### config.mk
export PLATFORM = asap7
export DESIGN_NAME = fwd_hazard_unit_flat
export DESIGN_NICKNAME = d
export VERILOG_FILES = /design/src/rtl/fwd_hazard_if.sv /design/src/rtl/fwd_hazard_unit.sv /design/src/flat_wrapper.sv
export SDC_FILE = /design/constraint.sdc
export NUM_CORES = 1
export LEC_CHECK = 0
export BUFFER_PORTS_ARGS = -buffer_cell BUFx2_ASAP7_75t_R
export CAP_MARGIN = 5
export CORE_AREA = 1 1 15 9.7
export CORNER = BC
export CTS_BUF_LIST = BUFx4_ASAP7_75t_R BUFx8_ASAP7_75t_R
export DETAILED_ROUTE_END_ITERATION = 8
export DIE_AREA = 0 0 16 10.7
export PLACE_DENSITY = 0.79
export SLEW_MARGIN = 20
export SYNTH_ARGS = -nofsm -noshare
export SYNTH_HDL_FRONTEND = slang
export SYNTH_SLANG_ARGS = --single-unit
### constraint.sdc
# times in ps, capacitances in fF
create_clock -name clk -period 240 [get_ports clk]
set_clock_uncertainty 20 [all_clocks]
set_input_delay 12 -clock clk [delete_from_list [all_inputs] [get_ports clk]]
set_output_delay 12 -clock clk [all_outputs]
set_load 3 [all_outputs]
### src/rtl/fwd_hazard_if.sv
// ID-stage decoded fields, EX..WB result taps and bypass/stall results
// exchanged between the decode stage and fwd_hazard_unit.
interface fwd_hazard_if #(
  parameter int unsigned DATA_W  = 16,
  parameter int unsigned RADDR_W = 3,
  parameter int unsigned NSTG    = 3,
  parameter int unsigned CNT_W   = 16
);
  logic                     id_valid;
  logic [RADDR_W:0]         src_a_tag;
  logic                     src_a_use;
  logic [RADDR_W:0]         src_b_tag;
  logic                     src_b_use;
  logic [RADDR_W:0]         dst_tag;
  logic                     dst_we;
  logic                     dst_is_load;
  logic [DATA_W-1:0]        rf_a;
  logic [DATA_W-1:0]        rf_b;
  logic [NSTG*DATA_W-1:0]   stage_data;
  logic                     flush;
  logic                     pipe_hold;
  logic                     fwd_en;
  logic [DATA_W-1:0]        op_a;
  logic [DATA_W-1:0]        op_b;
  logic [2:0]               fwd_sel_a;
  logic [2:0]               fwd_sel_b;
  logic                     stall;
  logic [CNT_W-1:0]         stall_cnt;

  modport master (
    output id_valid, src_a_tag, src_a_use, src_b_tag, src_b_use, dst_tag, dst_we,
           dst_is_load, rf_a, rf_b, stage_data, flush, pipe_hold, fwd_en,
    input  op_a, op_b, fwd_sel_a, fwd_sel_b, stall, stall_cnt
  );

  modport slave (
    input  id_valid, src_a_tag, src_a_use, src_b_tag, src_b_use, dst_tag, dst_we,
           dst_is_load, rf_a, rf_b, stage_data, flush, pipe_hold, fwd_en,
    output op_a, op_b, fwd_sel_a, fwd_sel_b, stall, stall_cnt
  );
endinterface

### src/rtl/fwd_hazard_unit.sv
// Operand forwarding and load-use interlock with its own shadow pipeline of
// in-flight destination tags (EX..WB), plus a saturating stall-cycle counter.
module fwd_hazard_unit #(
  parameter int unsigned DATA_W   = 16,
  parameter int unsigned RADDR_W  = 3,
  parameter int unsigned NSTG     = 3,
  parameter int unsigned LOAD_LAT = 1,
  parameter int unsigned CNT_W    = 16
) (
  input logic         clk,
  input logic         rst,
  fwd_hazard_if.slave bus
);
  localparam int unsigned TagW = RADDR_W + 1;

  logic [NSTG-1:0] v_q;
  logic [NSTG-1:0] ld_q;
  logic [TagW-1:0] tag_q [NSTG];
  logic [CNT_W-1:0] cnt_q;

  logic [TagW-1:0]   src_tag [2];
  logic [1:0]        src_use;
  logic [DATA_W-1:0] src_rf  [2];
  logic [DATA_W-1:0] op      [2];
  logic [2:0]        sel     [2];
  logic [1:0]        hazard;
  logic              stall;
  logic              push_v;

  assign src_tag[0] = bus.src_a_tag;
  assign src_tag[1] = bus.src_b_tag;
  assign src_use    = {bus.src_b_use, bus.src_a_use};
  assign src_rf[0]  = bus.rf_a;
  assign src_rf[1]  = bus.rf_b;

  // Only the youngest matching stage is considered; older copies are stale.
  always_comb begin
    for (int s = 0; s < 2; s++) begin
      logic found;
      found     = 1'b0;
      hazard[s] = 1'b0;
      sel[s]    = 3'd0;
      op[s]     = src_rf[s];
      for (int k = 0; k < int'(NSTG); k++) begin
        if (!found && v_q[k] && (tag_q[k] == src_tag[s]) && src_use[s] && bus.id_valid) begin
          found = 1'b1;
          if (!bus.fwd_en || (ld_q[k] && (k < int'(LOAD_LAT)))) begin
            hazard[s] = 1'b1;
          end else begin
            sel[s] = 3'(k + 1);
            op[s]  = bus.stage_data[k*DATA_W +: DATA_W];
          end
        end
      end
    end
  end

  assign stall  = (|hazard) & ~bus.flush;
  assign push_v = bus.id_valid & bus.dst_we & ~stall & ~bus.flush;

  always_ff @(posedge clk or negedge rst) begin
    if (!rst) begin
      v_q   <= '0;
      ld_q  <= '0;
      cnt_q <= '0;
      for (int k = 0; k < int'(NSTG); k++) tag_q[k] <= '0;
    end else if (!bus.pipe_hold) begin
      v_q      <= {v_q[NSTG-2:0], push_v};
      ld_q     <= {ld_q[NSTG-2:0], bus.dst_is_load};
      tag_q[0] <= bus.dst_tag;
      for (int k = 1; k < int'(NSTG); k++) tag_q[k] <= tag_q[k-1];
      if (stall && (cnt_q != '1)) cnt_q <= cnt_q + 1'b1;
    end
  end

  assign bus.op_a      = op[0];
  assign bus.op_b      = op[1];
  assign bus.fwd_sel_a = sel[0];
  assign bus.fwd_sel_b = sel[1];
  assign bus.stall     = stall;
  assign bus.stall_cnt = cnt_q;
endmodule

### src/flat_wrapper.sv
// flat-port wrapper written by rule: the top's interface ports become plain ports
module fwd_hazard_unit_flat 
#(
  parameter int unsigned DATA_W   = 16,
  parameter int unsigned RADDR_W  = 3,
  parameter int unsigned NSTG     = 3,
  parameter int unsigned LOAD_LAT = 1,
  parameter int unsigned CNT_W    = 16
)
  (clk, rst, bus_id_valid, bus_src_a_tag, bus_src_a_use, bus_src_b_tag, bus_src_b_use, bus_dst_tag, bus_dst_we, bus_dst_is_load, bus_rf_a, bus_rf_b, bus_stage_data, bus_flush, bus_pipe_hold, bus_fwd_en, bus_op_a, bus_op_b, bus_fwd_sel_a, bus_fwd_sel_b, bus_stall, bus_stall_cnt);
  fwd_hazard_if #(.DATA_W(DATA_W), .RADDR_W(RADDR_W), .NSTG(NSTG), .CNT_W(CNT_W)) bus_i ();
  input logic clk;
  input logic rst;
  input wire logic [$bits(bus_i.id_valid)-1:0] bus_id_valid;
  input wire logic [$bits(bus_i.src_a_tag)-1:0] bus_src_a_tag;
  input wire logic [$bits(bus_i.src_a_use)-1:0] bus_src_a_use;
  input wire logic [$bits(bus_i.src_b_tag)-1:0] bus_src_b_tag;
  input wire logic [$bits(bus_i.src_b_use)-1:0] bus_src_b_use;
  input wire logic [$bits(bus_i.dst_tag)-1:0] bus_dst_tag;
  input wire logic [$bits(bus_i.dst_we)-1:0] bus_dst_we;
  input wire logic [$bits(bus_i.dst_is_load)-1:0] bus_dst_is_load;
  input wire logic [$bits(bus_i.rf_a)-1:0] bus_rf_a;
  input wire logic [$bits(bus_i.rf_b)-1:0] bus_rf_b;
  input wire logic [$bits(bus_i.stage_data)-1:0] bus_stage_data;
  input wire logic [$bits(bus_i.flush)-1:0] bus_flush;
  input wire logic [$bits(bus_i.pipe_hold)-1:0] bus_pipe_hold;
  input wire logic [$bits(bus_i.fwd_en)-1:0] bus_fwd_en;
  output wire logic [$bits(bus_i.op_a)-1:0] bus_op_a;
  output wire logic [$bits(bus_i.op_b)-1:0] bus_op_b;
  output wire logic [$bits(bus_i.fwd_sel_a)-1:0] bus_fwd_sel_a;
  output wire logic [$bits(bus_i.fwd_sel_b)-1:0] bus_fwd_sel_b;
  output wire logic [$bits(bus_i.stall)-1:0] bus_stall;
  output wire logic [$bits(bus_i.stall_cnt)-1:0] bus_stall_cnt;
  assign bus_i.id_valid = bus_id_valid;
  assign bus_i.src_a_tag = bus_src_a_tag;
  assign bus_i.src_a_use = bus_src_a_use;
  assign bus_i.src_b_tag = bus_src_b_tag;
  assign bus_i.src_b_use = bus_src_b_use;
  assign bus_i.dst_tag = bus_dst_tag;
  assign bus_i.dst_we = bus_dst_we;
  assign bus_i.dst_is_load = bus_dst_is_load;
  assign bus_i.rf_a = bus_rf_a;
  assign bus_i.rf_b = bus_rf_b;
  assign bus_i.stage_data = bus_stage_data;
  assign bus_i.flush = bus_flush;
  assign bus_i.pipe_hold = bus_pipe_hold;
  assign bus_i.fwd_en = bus_fwd_en;
  assign bus_op_a = bus_i.op_a;
  assign bus_op_b = bus_i.op_b;
  assign bus_fwd_sel_a = bus_i.fwd_sel_a;
  assign bus_fwd_sel_b = bus_i.fwd_sel_b;
  assign bus_stall = bus_i.stall;
  assign bus_stall_cnt = bus_i.stall_cnt;
  fwd_hazard_unit #(.DATA_W(DATA_W), .RADDR_W(RADDR_W), .NSTG(NSTG), .LOAD_LAT(LOAD_LAT), .CNT_W(CNT_W)) u_core (.clk(clk), .rst(rst), .bus(bus_i));
endmodule
### asap7_excerpts/config.mk
# From asap7/config.mk (excerpt)
# The design's config.mk overrides what is set with ?=.
export DONT_USE_CELLS          = *x1p*_ASAP7* *xp*_ASAP7*
export DONT_USE_CELLS          += SDF* ICG*
export IO_PLACER_H             ?= M4
export IO_PLACER_V             ?= M5
export PLACE_DENSITY ?= 0.60
export MIN_ROUTING_LAYER       ?= M2
export MIN_CLK_ROUTING_LAYER   ?= M4
export MAX_ROUTING_LAYER       ?= M7
### asap7_excerpts/tech.lef
# From asap7/lef/asap7_tech_1x_201209.lef (excerpt)
LAYER M2
  TYPE ROUTING ;
  DIRECTION HORIZONTAL ;
  WIDTH 0.018 ;
  PITCH 0.045 0.036 ;
END M2
LAYER M3
  TYPE ROUTING ;
  DIRECTION VERTICAL ;
  PITCH 0.036 ;
  WIDTH 0.018 ;
END M3
LAYER M4
  TYPE ROUTING ;
  DIRECTION HORIZONTAL ;
  PITCH 0.048 ;
  WIDTH 0.024 ;
END M4
LAYER M5
  TYPE ROUTING ;
  DIRECTION VERTICAL ;
  PITCH 0.048 ;
  WIDTH 0.024 ;
END M5
LAYER M6
  TYPE ROUTING ;
  DIRECTION HORIZONTAL ;
  PITCH 0.064 ;
  WIDTH 0.032 ;
END M6
LAYER M7
  TYPE ROUTING ;
  DIRECTION VERTICAL ;
  PITCH 0.064 ;
  WIDTH 0.032 ;
  TYPE ROUTING ;
  DIRECTION VERTICAL ;
END M7
# From asap7/lef/asap7sc7p5t_28_R_1x_220121a.lef (excerpt)
SITE asap7sc7p5t
  CLASS CORE ;
  SIZE 0.054 BY 0.270 ;
END asap7sc7p5t
### asap7_excerpts/setRC.tcl
# From asap7/setRC.tcl (excerpt)
# kohm/um and fF/um, for estimates until the routed wires are extracted.
set_layer_rc -layer M2 -resistance 4.62311E-02 -capacitance 1.84542E-01
set_layer_rc -layer M3 -resistance 3.63251E-02 -capacitance 1.53955E-01
set_layer_rc -layer M4 -resistance 2.03083E-02 -capacitance 1.89434E-01
set_layer_rc -layer M5 -resistance 1.93005E-02 -capacitance 1.71593E-01
set_layer_rc -layer M6 -resistance 1.18619E-02 -capacitance 1.76146E-01
set_layer_rc -layer M7 -resistance 1.25311E-02 -capacitance 1.47030E-01
set_wire_rc -signal -resistance 3.23151E-02 -capacitance 1.73323E-01
set_wire_rc -clock -resistance 5.13971E-02 -capacitance 1.44549E-01
### asap7_excerpts/cells.lib
/* Excerpt of the cell library that the flow read, with its values unchanged. It holds, for a
   selection of cell families, the type with the most instances after synthesis (run 1). Some cells
   of the worst setup path after synthesis (run 1) are included. Delay tables are given for some
   arcs of that path. Where several tables fit an arc's edges, the slowest sets its delay; tables
   that set no delay on this path are left out. Units and nominal conditions, the same in each file,
   are given once. Everything else is left out. */
/* asap7/lib/NLDM/asap7sc7p5t_AO_RVT_FF_nldm_211120.lib.gz */
library (asap7sc7p5t_AO_RVT_FF_nldm_211120) {
  delay_model : table_lookup;
  capacitive_load_unit (1,ff);
  leakage_power_unit : "1pW";
  time_unit : "1ps";
  voltage_unit : "1V";
  nom_temperature : 0;
  nom_voltage : 0.77;
  operating_conditions (PVT_0P77V_0C) {
    process : 1;
    temperature : 0;
    voltage : 0.77;
  }
  lu_table_template (delay_template_7x7_x1) {
    variable_1 : input_net_transition;
    variable_2 : total_output_net_capacitance;
  }
  cell (AO21x1_ASAP7_75t_R) {
    area : 0.08748;
    leakage_power () {
      value : 82.0151;
    }
    pin (Y) {
      direction : output;
      function : "(A1 * A2) + (B)";
      max_capacitance : 46.08;
    }
    pin (A1) {
      direction : input;
      capacitance : 0.620008;
    }
    pin (A2) {
      direction : input;
      capacitance : 0.634173;
    }
    pin (B) {
      direction : input;
      capacitance : 0.634463;
    }
  }
  cell (AO31x2_ASAP7_75t_R) {
    area : 0.23328;
    pin (Y) {
      direction : output;
      function : "(A1 * A2 * A3) + (B)";
      max_capacitance : 92.16;
      timing () {
        related_pin : "B";
        timing_sense : positive_unate;
        timing_type : combinational;
        when : "(A1 * A2 * !A3)";
        cell_rise (delay_template_7x7_x1) {
          index_1 ("5, 10, 20, 40, 80, 160, 320");
          index_2 ("1.44, 2.88, 5.76, 11.52, 23.04, 46.08, 92.16");
          values ( \
            "17.293, 20.1681, 24.8646, 33.0848, 48.5121, 78.954, 139.726", \
            "18.7222, 21.4982, 26.1829, 34.3982, 49.8487, 80.3075, 141.083", \
            "21.6374, 24.4709, 29.1588, 37.3677, 52.8359, 83.2988, 144.083", \
            "26.4689, 29.3937, 34.1653, 42.4653, 57.9434, 88.4309, 149.202", \
            "33.3288, 36.4531, 41.4188, 49.8346, 65.5148, 96.0337, 156.802", \
            "43.1406, 46.5705, 51.8698, 60.5481, 76.3024, 106.88, 167.89", \
            "57.359, 61.2407, 67.1342, 76.3833, 92.3575, 122.933, 183.944" \
          );
        }
      }
    }
    pin (A1) {
      direction : input;
      capacitance : 1.23661;
    }
    pin (A2) {
      direction : input;
      capacitance : 1.15767;
    }
    pin (A3) {
      direction : input;
      capacitance : 1.1476;
    }
    pin (B) {
      direction : input;
      capacitance : 0.995971;
    }
  }
}
/* asap7/lib/NLDM/asap7sc7p5t_INVBUF_RVT_FF_nldm_220122.lib.gz */
library (asap7sc7p5t_INVBUF_RVT_FF_nldm_211120) {
  cell (INVx1_ASAP7_75t_R) {
    area : 0.04374;
    leakage_power () {
      value : 32.6162;
    }
    pin (Y) {
      direction : output;
      function : "!A";
      max_capacitance : 46.08;
    }
    pin (A) {
      direction : input;
      capacitance : 0.683716;
    }
  }
}
/* asap7/lib/NLDM/asap7sc7p5t_SIMPLE_RVT_FF_nldm_211120.lib.gz */
library (asap7sc7p5t_SIMPLE_RVT_FF_nldm_250407) {
  cell (NAND2x1_ASAP7_75t_R) {
    area : 0.08748;
    cell_leakage_power : 73.0228;
    leakage_power () {
      value : 73.0228;
    }
    pin (Y) {
      direction : output;
      function : "(!A) + (!B)";
      max_capacitance : 46.08;
    }
    pin (A) {
      direction : input;
      capacitance : 1.07898;
    }
    pin (B) {
      direction : input;
      capacitance : 1.08055;
    }
  }
}
/* asap7/lib/NLDM/asap7sc7p5t_SEQ_RVT_FF_nldm_220123.lib */
library (asap7sc7p5t_SEQ_RVT_FF_nldm_220123) {
  lu_table_template (delay_template_7x7) {
    variable_1 : input_net_transition;
    variable_2 : total_output_net_capacitance;
  }
  cell (DFFASRHQNx1_ASAP7_75t_R) {
    area : 0.37908;
    leakage_power () {
      value : 190.671;
    }
    pin (QN) {
      direction : output;
      function : "IQN";
      max_capacitance : 46.08;
      timing () {
        related_pin : "CLK";
        timing_sense : non_unate;
        timing_type : rising_edge;
        cell_fall (delay_template_7x7) {
          index_1 ("5, 10, 20, 40, 80, 160, 320");
          index_2 ("0.72, 1.44, 2.88, 5.76, 11.52, 23.04, 46.08");
          values ( \
            "36.5224, 40.4407, 46.7566, 56.3899, 71.9257, 99.6584, 153.253", \
            "38.0546, 41.9779, 48.2945, 57.9249, 73.4601, 101.169, 154.744", \
            "40.8568, 44.7739, 51.0991, 60.73, 76.2625, 103.966, 157.508", \
            "45.0069, 48.9207, 55.2367, 64.8754, 80.4174, 108.155, 161.747", \
            "50.5199, 54.4289, 60.7485, 70.3828, 85.9414, 113.695, 167.257", \
            "57.7569, 61.6462, 67.9493, 77.5765, 93.1119, 120.851, 174.49", \
            "66.8251, 70.6945, 76.9778, 86.5942, 102.135, 129.85, 183.41" \
          );
        }
      }
    }
    pin (CLK) {
      direction : input;
      capacitance : 0.503152;
    }
    pin (D) {
      direction : input;
      capacitance : 0.623429;
    }
    pin (RESETN) {
      direction : input;
      capacitance : 0.802909;
    }
    pin (SETN) {
      direction : input;
      capacitance : 1.16446;
    }
    ff (IQN,IQNN) {
      clear : "!SETN";
      clocked_on : "CLK";
      next_state : "!D";
      preset : "!RESETN";
    }
  }
}
Cells and area after synthesis (run 1), for the excerpt's cell types
{"lib_cell": "NAND2x1", "n": 45, "area_um2": 3.937}
{"lib_cell": "AO21x1", "n": 44, "area_um2": 3.849}
{"lib_cell": "INVx1", "n": 39, "area_um2": 1.706}
{"lib_cell": "DFFASRHQNx1", "n": 32, "area_um2": 12.131}
{"lib_cell": "AO31x2", "n": 2, "area_um2": 0.467}
{"lib_cell": "other types (40)", "n": 281, "area_um2": 33.213}
{"lib_cell": "total", "n": 443, "area_um2": 55.302}

Slew, load and delay along the worst setup path after synthesis (run 1)
OpenSTA, ideal clock, no wires.
{"block": "synth_path_start", "kind": "register to register", "launch_clock_arrival_ps": 0.0}
{"lib_cell": "DFFASRHQNx1", "arc": "CLK -> QN", "edge_in_out": "rise -> fall", "in_slew_ps": 0.0, "fanout": 5, "load_cap_fF": 3.89, "cell_delay_ps": 48.6, "t_out_ps": 48.6}
{"lib_cell": "OR5x2", "arc": "C -> Y", "edge_in_out": "fall -> fall", "in_slew_ps": 31.6, "fanout": 7, "load_cap_fF": 4.79, "cell_delay_ps": 49.1, "t_out_ps": 97.7}
{"lib_cell": "OR4x2", "arc": "B -> Y", "edge_in_out": "fall -> fall", "in_slew_ps": 23.1, "fanout": 4, "load_cap_fF": 3.35, "cell_delay_ps": 37.8, "t_out_ps": 135.5}
{"lib_cell": "OAI21x1", "arc": "A1 -> Y", "edge_in_out": "fall -> rise", "in_slew_ps": 17.2, "fanout": 7, "load_cap_fF": 6.56, "cell_delay_ps": 26.5, "t_out_ps": 161.9}
{"lib_cell": "AO31x2", "arc": "B -> Y", "edge_in_out": "rise -> rise", "in_slew_ps": 43.9, "fanout": 2, "load_cap_fF": 1.82, "cell_delay_ps": 27.9, "t_out_ps": 189.8}
{"lib_cell": "BUFx6f", "arc": "A -> Y", "edge_in_out": "rise -> rise", "in_slew_ps": 12.0, "fanout": 10, "load_cap_fF": 6.82, "cell_delay_ps": 15.5, "t_out_ps": 205.3}
{"lib_cell": "OA211x2", "arc": "A2 -> Y", "edge_in_out": "rise -> rise", "in_slew_ps": 10.3, "fanout": 1, "load_cap_fF": 0.62, "cell_delay_ps": 18.6, "t_out_ps": 223.9}
{"block": "synth_capture", "arrival_ps": 223.9, "required_ps": 205.2, "path_slack_ps": -18.7}

==> out/metrics.yaml, run 1 <==
clock_tree:
  cts_root_buf: "BUFx4"
  path_clk_slew_ps: 16
  clk_latency_ps: 42
  numCtsBuffers: 5
  cts_sinks: 32
  htree_levels: 2
  cts_buffer_depth: 2
  cts_tree: "done"
timing:
  tightestPinTransition_ps: 118
  holdWs_ps: -2.02
  final_hold_viol_count: 4
  period_needed_ps: 312
  fmax_mhz: 3200
  slew_violations: 0
  setup_ws_ps: -72.1
  finalSetupTns_ps: -2886
  slew_headroom: 0.631
  setup_violations: 54
  rsz0062_at_grt: "yes"
  finalCritPeriodShare: 1.30
placed_design:
  place_hpwl_microns: 1290
  gp_congestion: 0.564
  place.port_buffers: 154
flow_run:
  cap_violations: 0
floorplan:
  core-area_sq_um: 117
  dieArea_sq_um: 171
  rows: 31
  initial_core_util: 0.474
  die_width_microns: 16
  fp.dieH_microns: 10.7
  pin_count: 157
layout:
  synthToLayoutAreaGrowth_pct: 49.6
  nets: 819
  layout_common_cells: "BUFx2 (150), BUFx3 (57), BUFx6f (51)"
  mostFrequentLayoutCell: "BUFx2"
  antenna-diode-count: 0
  drive_gt1_frac: 0.606
  fillers: 574
setup_path:
  ff2ff_setup_slack_ps: -41
  crit_type: "reg2out"
  arrival_ps: 280
  cp_top_family: "simple AND/OR/NAND/NOR gates"
  crit_slowest_cell: "DFFASRHQNx1"
  critPathLaunchType: "flip-flop"
  crit_required_ps: 208
  cp-end-kind: "primary output"
  path_cells: "XNOR2x2, OR4x2, OR2x6, AND4x2, BUFx6f, AO222x2, AO21x2, BUFx6f"
  cp_num_cells: 8
  r2r_cells: 10
  cp_num_buf_inv: 2
  critPathMaxFanout: 8
  critical_path.most_common_cell: "BUFx6f"
  cpPeakStageDelay_ps: 46
yosys:
  ys_async_sr_fraction: 1.00
  yosysWarnings: 1
  synth-seq-cells: 32
  syn-instance-count: 443
  yosys_most_used_dff: "DFFASRHQNx1"
  synth_area_sq_um: 55.3
  synth.distinct_cells: 45
  seq_area_frac_synth: 0.219
  syn-mean-instance-area_sq_um: 0.125
power:
  swShare: 0.353
  p_sw_mw: 0.237
  p_clk_frac: 0.239
  peakVddDrop_mv: 3.06
  powerDensity_nw_per_um2: 8130
  power_frac_comb: 0.512
  p_leak_nw: 59.7
  p_int_mw: 0.435
  power.total_mw: 0.672
  seqPwrFrac: 0.249
detailed_routing:
  wl_microns: 1740
  num_vias: 5849
  antenna_left: 0
  vias_per_cell: 7.50
  wire_per_inst_microns: 2.23
  first_pass_iters: 4
  drc: 0
  initialDrtViolationCount: 130
global_routing:
  grt_pass1_vias: 5476
  grt_max_degree: 33
  grt_pass1_wl_microns: 2610
  grt_remaining_overflow: 0
  grt_use_total: 0.118
run_status:
  violations: "hold timing, setup timing"
  status: "complete, but fails checks"
worst_hold_path:
  hp-class: "in2async"
==> power by group through the flow <==
stage | combinational (mW) | sequential [mW] | clock, mW
after CTS | 0.330 | 0.168 | 0.161
after floorplan | 0.183 | 0.174 | 0
after detailed placement | 0.294 | 0.172 | 0
final | 0.344 | 0.168 | 0.161
after global routing | 0.355 | 0.168 | 0.167
after global placement | 0.291 | 0.171 | 0
==> worst paths after layout <==
| path | end | from |
|---|---|---|
| worst max-delay path | bus_op_b[7] | u_core.tag_q[9] |
| worst min-delay path | u_core.bus.stall_cnt[7] | rst |
| worst max register to register | u_core.bus.stall_cnt[13] | u_core.tag_q[9] |
| worst min register to register | u_core.bus.stall_cnt[15] | u_core.bus.stall_cnt[15] |
| max in group asynchronous | u_core.tag_q[6] | rst |
| min in group clk | u_core.v_q[0] | bus_pipe_hold |
==> timing repair <==
action / CTS / global route
hold buffers: 32 / 0
setup endpoints to repair: 54 / 54
setup buffers: 4 / 9
endpoints found under the hold margin: 50 / 0
pin swaps: 19 / 38
resized for setup: 72 / 36
gates cloned: 5 / 2
==> registers in the layout, summed over array words and instances, names as in the netlist <==
signal and count:
u_core.bus.stall_cnt 16, u_core.tag_q 12, u_core.v_q 3, u_core.ld_q 1
==> worst register-to-register path, stage delays in order (launching register included) <==
cell	delay, ps
DFFASRHQNx1	46
XNOR2x2	27
OR4x2	33
OR2x6	22
BUFx3	13
BUFx4f	12
AO32x2	31
BUFx3	17
BUFx3	13
AO31x2	19
AO32x1	24
==> per-layer routing <==
| metal | GRT usage | share of wire | up-vias | wire length, microns |
|---|---|---|---|---|
| M1 | - | - | 2131 | - |
| M2 | 0.262 | 0.34 | 3047 | 597 |
| M3 | 0.227 | 0.45 | 542 | 790 |
| M4 | 0.0442 | 0.14 | 127 | 243 |
| M5 | 0.0403 | 0.063 | 2 | 110 |
| M6 | 0 | 0 | 0 | 0 |
| M7 | 0 | 0 | - | 0 |
==> Yosys cell counts (all sizes together), types with 2 or more instances <==
master | n | area share
AO21 | 51 | 0.083
NAND2 | 45 | 0.071
INV | 39 | 0.031
AND2 | 34 | 0.056
DFFASRHQN | 32 | 0.22
BUF | 29 | 0.044
OAI21 | 29 | 0.061
OR4 | 21 | 0.039
XNOR2 | 16 | 0.047
AO222 | 15 | 0.047
AOI22 | 15 | 0.040
OA22 | 15 | 0.040
OA21 | 14 | 0.026
XOR2 | 11 | 0.032
OA211 | 10 | 0.021
OR2 | 10 | 0.017
OR3 | 10 | 0.016
AND3 | 8 | 0.013
NOR2 | 8 | 0.015
AND4 | 5 | 0.0098
AOI21 | 4 | 0.0084
AO221 | 3 | 0.0079
AO32 | 3 | 0.0063
NOR3 | 3 | 0.011
OA31 | 3 | 0.012
AND5 | 2 | 0.0074
AO31 | 2 | 0.0084
OR5 | 2 | 0.0045
==> final cells by class <==
class	count	area, sq um	area share
Sequential cell	32	12.1	0.147
Multi-Input combinational cell	345	41.0	0.495
Tap cell	62	1.81	0.0219
Timing Repair Buffer	260	23.7	0.287
Inverter	39	1.71	0.0206
Tie cell	34	1.49	0.0180
Clock buffer	8	0.889	0.0108
==> cells by family after synthesis <==
| logic type | count (synthesis) | synth area share |
|---|---|---|
| buffers and inverters | 68 | 0.0746 |
| AO/OA/AOI/OAI | 165 | 0.363 |
| flip-flops | 32 | 0.219 |
| other | 2 | 0.00158 |
| AND/OR/NAND/NOR | 149 | 0.263 |
| XOR/XNOR | 27 | 0.0786 |
==> stage by stage <==
step,hold slack (ps),util,worst slack (ps),cell area [sq um],std cells
after floorplan,-24.9,-,-15.5,57.2,475
after global placement,5.91,0.628,-20.6,73.2,721
after detailed placement,6.20,0.628,-23.9,73.2,721
after CTS,0.260,0.689,-69.3,80.4,770
after global routing,0.604,0.709,-78.1,82.7,780
final,-2.02,0.709,-72.1,82.7,780
(Power assumes the default switching activity.)
==> run 2, diff against run 1 <==
--- a/config.mk
+++ b/config.mk
@@ -13,4 +13,5 @@
 export DETAILED_ROUTE_END_ITERATION = 8
 export DIE_AREA = 0 0 16 10.7
+export MAX_ROUTING_LAYER = M5
 export PLACE_DENSITY = 0.79
 export SLEW_MARGIN = 20
@@ -18,2 +19,3 @@
 export SYNTH_HDL_FRONTEND = slang
 export SYNTH_SLANG_ARGS = --single-unit
+export TNS_END_PERCENT = 5
==> constraint.sdc (replaced) <==
# times in ps, capacitances in fF
create_clock -name clk -period 240 [get_ports clk]
set_clock_uncertainty 20 [all_clocks]
set_input_delay 36 -clock clk [delete_from_list [all_inputs] [get_ports clk]]
set_output_delay 36 -clock clk [all_outputs]
set_load 3 [all_outputs]
==> out/metrics.yaml, run 2 (synthesis gave the netlist of run 1 again) <==
run_status:
  status: "complete, but fails checks"  # unchanged
  violations: "setup timing"  # was hold timing, setup timing
clock_tree:
  cts_sinks: 32  # unchanged
  htree_levels: 2  # unchanged
  cts_buffer_depth: 2  # unchanged
  numCtsBuffers: 5  # unchanged
  cts_tree: "done"  # unchanged
  cts_root_buf: "BUFx4"  # unchanged
  path_clk_slew_ps: 15  # was 16 ps
  clk_latency_ps: 42  # about the same
layout:
  largest_reg_flops: 16  # unchanged
  fin_area_sq_um: 80.9  # was 82.7 sq um
  synthToLayoutAreaGrowth_pct: 46.3  # was 49.6%
  layout_common_cells: "BUFx2 (132), BUFx3 (90), NAND2x1 (45)"  # was BUFx2 (150), BUFx3 (57), BUFx6f (51)
  drive_gt1_frac: 0.584  # was 0.606
  antenna-diode-count: 0  # unchanged
  mostFrequentLayoutCell: "BUFx2"  # unchanged
  finalNonFillerCells: 778  # was 780
  multiInputGateArea_sq_um: 39.5  # was 41.0 sq um
  ff_latch_area_sq_um: 12.1  # unchanged
  nets: 818  # was 819
  fillers: 611  # was 574
worst_hold_path:
  hp-class: "in2async"  # unchanged
timing:
  setup_ws_ps: -89.0  # was -72.1 ps
  fmax_mhz: 3040  # was 3200 MHz
  tightestPinTransition_ps: 114  # was 118 ps
  setup_violations: 54  # unchanged
  finalCritPeriodShare: 1.37  # was 1.30
  final_hold_viol_count: 0  # was 4
  slew_violations: 0  # unchanged
  slew_headroom: 0.644  # was 0.631
  period_needed_ps: 329  # was 312 ps
  rsz0062_at_grt: "yes"  # unchanged
power:
  p_leak_nw: 57.8  # was 59.7 nW
  powerDensity_nw_per_um2: 8200  # was 8130 nW/um^2
  peakVddDrop_mv: 2.73  # was 3.06 mV
global_routing:
  grt_max_degree: 33  # unchanged
  globalRoute.busiestLayer: "M2"  # unchanged
  use_m4: 0.0460  # was 0.0442
  grt_pass1_vias: 5558  # was 5476
  grt_remaining_overflow: 0  # unchanged
  grt_pass1_wl_microns: 2670  # was 2610 microns
  grt_use_total: 0.156  # was 0.118
  use_m3: 0.225  # was 0.227
  use_m2: 0.262  # about the same
detailed_routing:
  drc: 0  # unchanged
  num_vias: 5667  # was 5849
  m3WireLength_microns: 733  # was 790 microns
  vias_per_cell: 7.28  # was 7.50
  antenna_left: 0  # unchanged
  wl_microns: 1680  # was 1740 microns
  wl_m2_microns: 598  # was 597 microns
  m4_length_microns: 206  # was 243 microns
  wire_per_inst_microns: 2.16  # was 2.23 microns
  initialDrtViolationCount: 121  # was 130
  first_pass_iters: 4  # unchanged
setup_path:
  crit_slowest_cell: "DFFASRHQNx1"  # unchanged
  cp-end-kind: "primary output"  # unchanged
  critPathLaunchType: "flip-flop"  # unchanged
  crit_required_ps: 184  # was 208 ps
  arrival_ps: 273  # was 280 ps
  critPathMaxFanout: 15  # was 8
  r2r_cells: 9  # was 10
  crit_type: "reg2out"  # unchanged
  cpPeakStageDelay_ps: 46  # about the same
  path_cells: "XNOR2x2, OR4x2, OR2x6, AND4x2, BUFx6f, AO222x2, AO21x1, BUFx3"  # was XNOR2x2, OR4x2, OR2x6, AND4x2, BUFx6f, AO222x2, AO21x2, BUFx6f
placed_design:
  place_area_sq_um: 76.1  # was 73.2 sq um
  dpl.cell_count: 753  # was 721
  place.port_buffers: 154  # unchanged
  place_hpwl_microns: 1330  # was 1290 microns
  gp_congestion: 0.627  # was 0.564
floorplan:
  pin_count: 157  # unchanged
  die_width_microns: 16  # unchanged
  initial_core_util: 0.474  # unchanged
  dieArea_sq_um: 171  # unchanged
  rows: 31  # unchanged
  core-area_sq_um: 117  # unchanged
  fp.dieH_microns: 10.7  # unchanged
flow_run:
  cap_violations: 0  # unchanged
[run 2: path summary, 6_finish.rpt]
kind,from,end,slack [ps]
max,u_core.tag_q[11],bus_op_b[4],-89
max in group asynchronous,rst,u_core.tag_q[2],173
min in group clk,bus_dst_we,u_core.v_q[0],2
max reg2reg,u_core.tag_q[0],u_core.bus.stall_cnt[13],-39
min,rst,u_core.bus.stall_cnt[6],0.7
min reg2reg,u_core.bus.stall_cnt[15],u_core.bus.stall_cnt[15],20
[run 2: critical path, delay by kind of cell, from the launching register on]
kind | cells | cell delay [ps]
AND/OR/NAND/NOR | 3 | 72
AO/OA/AOI/OAI | 2 | 48
flip-flops | 1 | 46
buffers and inverters | 2 | 32
XOR/XNOR | 1 | 27
[run 2: what timing repair did]
item,CTS,global route
setup buffers,4,0
resized for setup,61,3
cloned,2,0
setup endpoints to repair,54,54
endpoints found under the hold margin,38,0
hold buffers,12,0
pin swaps,42,13
[run 2: stage by stage]
stage          setup TNS [ps]  utilization  hold slack (ps)  power [mW]  setup slack (ps)
6_report                -3655        0.694            0.679       0.664             -89.0
5_1_grt                 -3938        0.694            0.475       0.685             -93.8
4_1_cts                 -3537        0.693             1.31       0.663             -86.4
3_5_place_dp            -2084        0.652             19.6       0.478             -57.6
3_3_place_gp            -2013        0.652             18.9       0.474             -53.7
2_1_floorplan           -1340            -           -0.903       0.355             -40.0
[run 2: area by class of cell]
cell class                 count  area share
tie                           34      0.0184
inverter                      39      0.0211
timing repair buffer         261       0.289
clock buffer                   7      0.0106
sequential                    32       0.150
multi-input combinational    343       0.488
tap                           62      0.0223
[run 2: metal layers]
metal | vias to the layer above | part of all wire
M1 | 2124 | -
M2 | 2930 | 0.36
M3 | 477 | 0.44
M4 | 136 | 0.12
M5 | 0 | 0.086
M6 | 0 | 0
M7 | - | 0
[run 2: power breakdown]
part / switching [mW] / total, mW / internal (mW)
Clock: 0.0718 / 0.159 / 0.0871
Combinational: 0.148 / 0.338 / 0.189
Sequential: 0.0116 / 0.167 / 0.156
Total: 0.232 / 0.664 / 0.432
==> run 3, diff against run 2 <==
- REMOVE_ABC_BUFFERS: not set -> 1
==> out/metrics.yaml, run 3 (synthesis gave the netlist of run 1 again) <==
clock_tree:
  clk_latency_ps: 42  # about the same
  path_clk_slew_ps: 17  # was 15 ps
  cts_root_buf: "BUFx4"  # unchanged
  htree_levels: 2  # unchanged
  cts_buffer_depth: 2  # unchanged
  cts_tree: "done"  # unchanged
  numCtsBuffers: 5  # unchanged
  cts_sinks: 32  # unchanged
setup_path:
  arrival_ps: 274  # was 273 ps
  cp-end-kind: "primary output"  # unchanged
  r2r-end: "u_core.bus.stall_cnt[8]"  # was u_core.bus.stall_cnt[13]
  crit_type: "reg2out"  # unchanged
  ff2ff_setup_slack_ps: -35  # was -39 ps
  critPathLaunchType: "flip-flop"  # unchanged
  regToRegStartpoint: "u_core.tag_q[0]"  # unchanged
  crit_required_ps: 184  # about the same
  r2r_cells: 9  # unchanged
  critPathMaxFanout: 8  # was 15
layout:
  layout_common_cells: "BUFx2 (139), BUFx3 (103), NAND2x1 (45)"  # was BUFx2 (132), BUFx3 (90), NAND2x1 (45)
  largest_reg_flops: 16  # unchanged
  drive_gt1_frac: 0.590  # was 0.584
  finalNonFillerCells: 791  # was 778
  synthToLayoutAreaGrowth_pct: 47.5  # was 46.3%
  mostFrequentLayoutCell: "BUFx2"  # unchanged
  antenna-diode-count: 0  # unchanged
  fin_util: 0.699  # was 0.694
  fillers: 592  # was 611
  nets: 830  # was 818
floorplan:
  initial_core_util: 0.474  # unchanged
  core-area_sq_um: 117  # unchanged
  rows: 31  # unchanged
  fp.dieH_microns: 10.7  # unchanged
  die_width_microns: 16  # unchanged
  dieArea_sq_um: 171  # unchanged
  pin_count: 157  # unchanged
global_routing:
  grt_pass1_wl_microns: 2640  # was 2670 microns
  grt_max_degree: 35  # was 33
  grt_pass1_vias: 5489  # was 5558
  grt_remaining_overflow: 0  # unchanged
  grt_use_total: 0.154  # was 0.156
timing:
  period_needed_ps: 330  # was 329 ps
  rsz0062_at_grt: "yes"  # unchanged
  fmax_mhz: 3030  # was 3040 MHz
  slew_violations: 0  # unchanged
  setup_violations: 54  # unchanged
  holdWs_ps: -0.851  # was 0.679 ps
  final_hold_viol_count: 3  # was 0
  finalCritPeriodShare: 1.37  # about the same
  slew_headroom: 0.632  # was 0.644
  setup_ws_ps: -89.6  # was -89.0 ps
  tightestPinTransition_ps: 118  # was 114 ps
power:
  powerDensity_nw_per_um2: 8150  # was 8200 nW/um^2
  p_leak_nw: 58.3  # was 57.8 nW
  peakVddDrop_mv: 3.32  # was 2.73 mV
detailed_routing:
  first_pass_iters: 4  # unchanged
  num_vias: 5757  # was 5667
  drc: 0  # unchanged
  initialDrtViolationCount: 141  # was 121
  wire_per_inst_microns: 2.15  # was 2.16 microns
  wl_microns: 1700  # was 1680 microns
  antenna_left: 0  # unchanged
  vias_per_cell: 7.28  # about the same
placed_design:
  pre_cts_ws_ps: -51.7  # was -57.6 ps
  gp_congestion: 0.686  # was 0.627
  dpl.cell_count: 765  # was 753
  place_hpwl_microns: 1340  # was 1330 microns
  place.port_buffers: 154  # unchanged
worst_hold_path:
  hp-class: "in2async"  # unchanged
run_status:
  status: "complete, but fails checks"  # unchanged
  violations: "hold timing, setup timing"  # was setup timing
flow_run:
  cap_violations: 0  # unchanged
[run 3: cell types whose count changed in the layout (fill, tap and decap cells not counted)]
cell	previous run	this run
BUFx3	90	103
BUFx6f	37	29
BUFx2	132	139
AND2x2	32	29
AND2x4	2	5
AO21x1	42	44
AO21x2	9	7
BUFx4	5	7
BUFx12f	2	1
BUFx4f	0	1
BUFx8	2	1
NOR3x1	2	1
NOR3x2	2	3
[run 3: worst max path at each step]
stage,startpoint,to,slack [ps],cells after the start
final,u_core.tag_q[8],bus_op_b[13],-90,8
after global routing,u_core.tag_q[0],bus_op_b[10],-95,8
after CTS,u_core.tag_q[3],bus_op_b[2],-86,8
after detailed placement,bus_src_b_tag[0],bus_op_b[9],-52,9
after global placement,bus_src_b_tag[0],bus_op_b[5],-50,9
after floorplan,u_core.tag_q[7],bus_op_a[15],-79,6
[run 3: cell type report]
cell class,count,area (sq um),area share
Clock buffer,8,0.889,0.0109
Inverter,39,1.71,0.0209
Multi-Input combinational cell,343,39.8,0.488
Sequential cell,32,12.1,0.149
Tap cell,62,1.81,0.0222
Tie cell,34,1.49,0.0182
Timing Repair Buffer,273,23.8,0.291
[run 3: report_power, final]
group / leakage, nW / internal (mW) / switching (mW)
Clock: 0.685 / 0.0880 / 0.0742
Sequential: 3.52 / 0.156 / 0.0118
Combinational: 54.1 / 0.186 / 0.149
[run 3: through the flow]
step                      instance area, sq um  power (mW)  hold slack, ps  setup TNS [ps]
final                                     81.5       0.665          -0.851           -3526
after CTS                                 81.2       0.660            3.58           -3404
after global routing                      81.5       0.683            2.35           -3793
after floorplan                           54.3       0.340          -0.903           -2711
after detailed placement                  77.0       0.486            19.5           -2027
after global placement                    77.0       0.482            19.2           -1967
[run 3: timing repair]
item | in CTS | in global routing
hold endpoints to repair | 38 | 0
hold buffers | 12 | 0
pin swaps | 47 | 12
setup buffers | 3 | 0
gates cloned | 3 | 0
resized for setup | 51 | 7
setup endpoints to repair | 54 | 54
[run 3: per-layer routing]
metal	wire length [microns]	track usage
M3	756	0.229
M7	0	-
M4	206	0.0365
M6	0	-
M2	607	0.269
M5	132	0.0418
[run 3: critical path, cell delays in order, from the launching register on]
cell	delay [ps]
DFFASRHQNx1	46
XNOR2x2	27
OR4x2	34
OR2x6	21
AND4x2	20
BUFx6f	18
AO222x2	30
AO21x2	19
BUFx6f	13
